### config.mk
export PLATFORM = asap7
export DESIGN_NAME = tdm_rx_deser
export DESIGN_NICKNAME = d
export VERILOG_FILES = /design/src/rtl/tdm_rx_deser.sv
export SDC_FILE = /design/constraint.sdc
export NUM_CORES = 1
export LEC_CHECK = 0
export ABC_AREA = 0
export BUFFER_PORTS_ARGS = -buffer_cell BUFx2_ASAP7_75t_R
export CORE_ASPECT_RATIO = 1.5
export CORE_UTILIZATION = 45
export CORNER = TC
export CTS_BUF_LIST = BUFx8_ASAP7_75t_R BUFx16f_ASAP7_75t_R
export DETAILED_ROUTE_END_ITERATION = 10
export GPL_TIMING_DRIVEN = 0
export PLACE_DENSITY = 0.71
export SETUP_SLACK_MARGIN = 50.0
export SYNTH_ARGS = -nofsm -noshare
export SYNTH_HDL_FRONTEND = slang
export SYNTH_SLANG_ARGS = --single-unit
### constraint.sdc
# times in ps, capacitances in fF
create_clock -name c4 -period 240 [get_ports c4]
set_input_delay 24 -clock c4 [delete_from_list [all_inputs] [get_ports c4]]
set_output_delay 24 -clock c4 [all_outputs]
set_load 3 [all_outputs]
### src/rtl/tdm_rx_deser.sv
// ST-BUS TDM receive deserializer: f0 frame alignment, HUNT/CHECK/LOCK
// sync tracking and MSB-first byte assembly per timeslot.
module tdm_rx_deser #(
  parameter int NSLOT     = 32,
  parameter int FRAME_LEN = 512,
  parameter int LOCK_CNT  = 2
) (
  input  logic       c4,
  input  logic       rst_n,
  input  logic       f0,
  input  logic       clk_en_rx,
  input  logic       rx_data,
  output logic [7:0] slot_data,
  output logic [4:0] slot_num,
  output logic       slot_valid,
  output logic       frame_start,
  output logic       sync_ok,
  output logic       sync_err
);

  localparam int SW = $clog2(NSLOT);
  localparam int BW = SW + 3;
  localparam int CW = $clog2(FRAME_LEN + 1);

  typedef enum logic [1:0] {
    HUNT,
    CHECK,
    LOCK
  } state_t;

  logic [1:0]    rsync_q;
  logic          rst_ni;
  state_t        state_q, state_d;
  logic [2:0]    good_q, good_d;
  logic [CW-1:0] per_q, per_d;
  logic          f0_q;
  logic          act_q;
  logic [BW-1:0] bit_q, bit_d;
  logic [7:0]    sh_q, sh_d;
  logic [7:0]    slot_data_q, slot_data_d;
  logic [4:0]    slot_num_q, slot_num_d;
  logic          slot_valid_q, vld_d;
  logic          frame_start_q;
  logic          sync_ok_q;
  logic          sync_err_q, err_d;
  logic          f0_edge, good, early, miss, stb, done;

  // Assert asynchronously, release on the second c4 edge.
  always_ff @(posedge c4 or negedge rst_n) begin
    if (!rst_n) rsync_q <= '0;
    else        rsync_q <= {rsync_q[0], 1'b1};
  end

  assign rst_ni = rsync_q[1];

  assign f0_edge = f0_q & ~f0;
  assign good    = f0_edge && (per_q == CW'(FRAME_LEN - 1));
  assign early   = f0_edge && (per_q < CW'(FRAME_LEN - 1));
  assign miss    = !f0_edge && (per_q == CW'(FRAME_LEN - 1));

  always_comb begin
    per_d = per_q;
    if (f0_edge)                     per_d = '0;
    else if (per_q != CW'(FRAME_LEN)) per_d = per_q + 1'b1;
  end

  always_comb begin
    state_d = state_q;
    good_d  = good_q;
    err_d   = 1'b0;
    unique case (state_q)
      HUNT: begin
        if (f0_edge) begin
          state_d = CHECK;
          good_d  = '0;
        end
      end
      CHECK: begin
        if (good) begin
          if (good_q + 3'd1 == 3'(LOCK_CNT)) begin
            state_d = LOCK;
            good_d  = 3'(LOCK_CNT);
          end else begin
            good_d = good_q + 3'd1;
          end
        end else if (early) begin
          good_d = '0;
        end else if (miss) begin
          state_d = HUNT;
        end
      end
      LOCK: begin
        if (early || miss) begin
          state_d = HUNT;
          err_d   = 1'b1;
        end
      end
      default: state_d = HUNT;
    endcase
  end

  // A strobe coincident with the edge still closes the old frame.
  assign stb  = clk_en_rx & act_q;
  assign done = stb && (bit_q[2:0] == 3'b111);

  always_comb begin
    sh_d        = stb ? {sh_q[6:0], rx_data} : sh_q;
    bit_d       = bit_q;
    if (f0_edge)  bit_d = '0;
    else if (stb) bit_d = bit_q + 1'b1;
    vld_d       = done && sync_ok_q;
    slot_data_d = vld_d ? sh_d : slot_data_q;
    slot_num_d  = vld_d ? 5'(bit_q[BW-1:3]) : slot_num_q;
  end

  always_ff @(posedge c4 or negedge rst_ni) begin
    if (!rst_ni) begin
      state_q       <= HUNT;
      good_q        <= '0;
      per_q         <= '0;
      f0_q          <= 1'b1;
      act_q         <= 1'b0;
      bit_q         <= '0;
      sh_q          <= '0;
      slot_data_q   <= '0;
      slot_num_q    <= '0;
      slot_valid_q  <= 1'b0;
      frame_start_q <= 1'b0;
      sync_ok_q     <= 1'b0;
      sync_err_q    <= 1'b0;
    end else begin
      state_q       <= state_d;
      good_q        <= good_d;
      per_q         <= per_d;
      f0_q          <= f0;
      act_q         <= act_q | f0_edge;
      bit_q         <= bit_d;
      sh_q          <= sh_d;
      slot_data_q   <= slot_data_d;
      slot_num_q    <= slot_num_d;
      slot_valid_q  <= vld_d;
      frame_start_q <= f0_edge;
      sync_ok_q     <= (state_d == LOCK);
      sync_err_q    <= err_d;
    end
  end

  assign slot_data   = slot_data_q;
  assign slot_num    = slot_num_q;
  assign slot_valid  = slot_valid_q;
  assign frame_start = frame_start_q;
  assign sync_ok     = sync_ok_q;
  assign sync_err    = sync_err_q;

endmodule

==> results.md <==
- Vias/cell: 5.60
- CP Launch Type: flop
- Post-synthesis xor/xnor area fraction: 2.83%
- ANT nets after route: 0
- Largest net degree at the start of global routing: 50
- Worst Path Arrival: 280 ps
- Pre-Repair DR Iteration Count: 2
- Die area: 115 um2
- Starting Density: 45.7%
- Pwr dens: 10,600 mW/mm2
- Netlist Area Pre-Place: 34.0 um2
- # setup viols final: 7
- Post-synthesis adder-cell area fraction: 0%
- Site row count: 39
- Gpl congestion: 0.513
- Crit-path max FO: 5
- Worst Setup End Kind: flop
- Worst-Margin Slew: 210 ps
- Vert. Die Dim: 12.7 um
- M2 Wirelength: 192 um
- Max layer used: M5
- Post-synthesis async set-or-reset flop share: 100%
- # clock sinks: 51
- Leakage: 37.9 nW
- Tot GR Track Use: 6.70%
- Final max-slew violation count: 0
- CTS tree: built
- Via count: 2,296
- Final Hold Fails: 0
- Post-layout min period: 251 ps
- Fmax: 3.99 GHz
- Routed Wire Length: 587 um
- Std-Cell Core Area: 74.5 um2
- Most used DFF post-synth: DFFASRHQNx1
- Yosys warns: 1
- Failing checks: negative setup slack
- Clock Path Buffers: 2
- Critical path class: flop to flop
- Cells after DPL: 364
- I/O Buffers: 20
- FILL cells: 383
- Worst path cell trace: OR5x1, BUFx6f, OR2x6, OR4x1, AOI22x1
- First-pass GRT wire length: 978 um
- Fin nets: 338
- Vias in the first global route: 2,221
- #FFs+latches synth: 51
- Sequential area share after synthesis: 56.8%
- Skew-Pair Late Insertion Delay: 49 ps
- Diodes inserted: 0
- Final period utilization: 104%
- Area grow syn2layout: 35.8%
- Crit path largest cell delay: 65 ps
- Worst Path Required: 270 ps
- Unrepaired setup endpoints after global routing: true
- Final TNS setup: -43.5 ps
- Combinational family with the most area after synthesis: simple AND/OR/NAND/NOR gates
- Worst path slowest cell: DFFASRHQNx1
- Setup WS post-layout: -10.6 ps
- Compound-Gate Fraction of Synth Area: 10.6%
- Fin cells: 410
- Slew margin rel.: 34.3%
- Sequential cell area: 19.3 um2
- Drt wl/cell: 1.43 um
- Htree depth: 2
- Syn_area_per_cell: 0.158 um2
- Initial DRC count: 25
- Simple-gate area share of the yosys netlist: 24.2%
- Max Cap Violations: 0
- Drt drc: 0
- Final core occ: 62.0%
- Syn Inst Count: 215
- Total CTS buffers: 5
- Synth cell types: 25
- HPWL after DPL: 379 um
- Top Ports: 22
- CTS root buffer: BUFx8
- Status: finished, violations left
- Grt total ovfl: 0
- Die X: 9.10 um
- DR WL M4: 35 um
- M3 routed WL: 340 um
- Clk_skew: 3.09 ps
- Multi-input logic area: 13.7 um2
- VDD IR max: 0.00391 V
- Share of post-route cells with drive strength above 1: 34.9%
- Clock transition at path regs: 17 ps
- Worst min path class: input port to async pin
==> placed cells by master, fill, tap and decap left out, types with 2 or more instances in the layout <==
cell type    synthesis  routed
AND4x1               4       4
NAND2x1             13      11
BUFx8                0       5
OAI21x1              7       7
BUFx4f               0       2
XNOR2x2              2       2
INVx1               25      23
OR2x2                6       5
AND2x2              19      10
TIEHIx1              1      52
BUFx3                4      29
BUFx6f               0      11
OR4x1               12      12
DFFASRHQNx1         51      51
NOR2x1               2       2
XOR2x2               4       4
INVx2                2       4
BUFx2                4      25
AOI21x1             13      13
AND2x4               0       9
AND3x1              19      19
OR3x1                9       9
OA21x2               3       3
NAND2x2              0       2
AO21x1               8       8
OR5x1                3       3
==> stage by stage <==
stage | power (mW) | worst slack [ps] | cell area [um2] | hold WS, ps
final | 0.490 | -10.6 | 46.2 | 10.4
after global routing | 0.505 | -16.3 | 46.2 | 10.8
after CTS | 0.488 | -8.38 | 45.3 | 8.72
after detailed placement | 0.311 | -29.8 | 40.8 | 16.7
after global placement | 0.310 | -27.4 | 40.8 | 16.3
after floorplan | 0.299 | -19.0 | 37.0 | 2.84
==> worst max-delay path: cells and delay by family, from the launching register on <==
family	cells	cell delay, ps
AO/OA/AOI/OAI	1	17
buffers and inverters	1	22
flip-flops	1	65
AND/OR/NAND/NOR	3	125
==> repair_timing <==
action	4_1_cts	5_1_grt
endpoints found under the hold margin	4	0
endpoints found under the setup margin	47	40
gates resized for setup	17	9
pin swaps	21	14
gates cloned	2	0
setup buffers	28	4
hold buffers	6	0
==> final cells by class <==
type                    instances  area share (%)
flip-flops and latches         51            41.8
multi-input cells             128            29.6
repair buffers                 60            11.8
well taps                      78            4.92
tie cells                      52            4.92
inverters                      27            2.78
plain buffers                   8            2.21
clock buffers                   5            1.89
clock inverters                 1          0.0946
==> cell usage after synthesis (all sizes together) (3+ instances only) <==
cell type   n  area, um2
OR2         6      0.525
OR4        12       1.22
AOI21      13       1.52
XOR2        4      0.642
AND3       19       1.66
DFFASRHQN  51       19.3
NAND2      13       1.14
INV        27       1.21
AO21        8      0.700
OA21        3      0.306
OR3         9      0.787
AND2       19       1.66
OAI21       7      0.816
OR5         3      0.350
BUF         8      0.642
AND4        4      0.408
==> per-layer routing <==
| metal | GRT usage (%) | up-vias |
|---|---|---|
| M5 | 2.72 | 0 |
| M1 | - | 895 |
| M4 | 1.89 | 21 |
| M2 | 12.5 | 1306 |
| M6 | 0 | 0 |
| M3 | 15.3 | 74 |
| M7 | 0 | - |
==> registers in the layout, indices dropped and copies added, names as in the netlist <==
name / count
per_q: 10
bit_q: 8
sh_q: 8
slot_data: 8
slot_num: 5
good_q: 3
rsync_q: 2
state_q: 2
act_q: 1
f0_q: 1
frame_start: 1
slot_valid: 1
sync_err: 1
==> path summary, 6_finish.rpt <==
check	from	end	slack, ps	cells past startpoint
worst min register to register	rsync_q[0]	rsync_q[1]	49	1
min in group c4	f0	f0_q	11	3
worst max register to register	per_q[2]	good_q[1]	-11	5
worst min-delay path	rst_n	rsync_q[0]	10	4
worst max-delay path	per_q[2]	good_q[1]	-11	5
max in group asynchronous	rsync_q[1]	f0_q	67	1
==> cells by family (layout without fill, tap and decap cells) <==
logic type / after synthesis / in the layout
and+or+nand+nor: 89 / 89
DFF: 51 / 51
buffers and inverters: 35 / 101
AOI/OAI and AO/OA: 33 / 33
xor gates and xnor gates: 6 / 6
other: 1 / 52
==> power breakdown <==
part	internal [mW]	switching, mW
registers	0.214	0.0130
logic	0.0615	0.0538
clock network	0.0722	0.0757
total	0.347	0.143
Note: power is estimated with default switching activity, not from simulation.
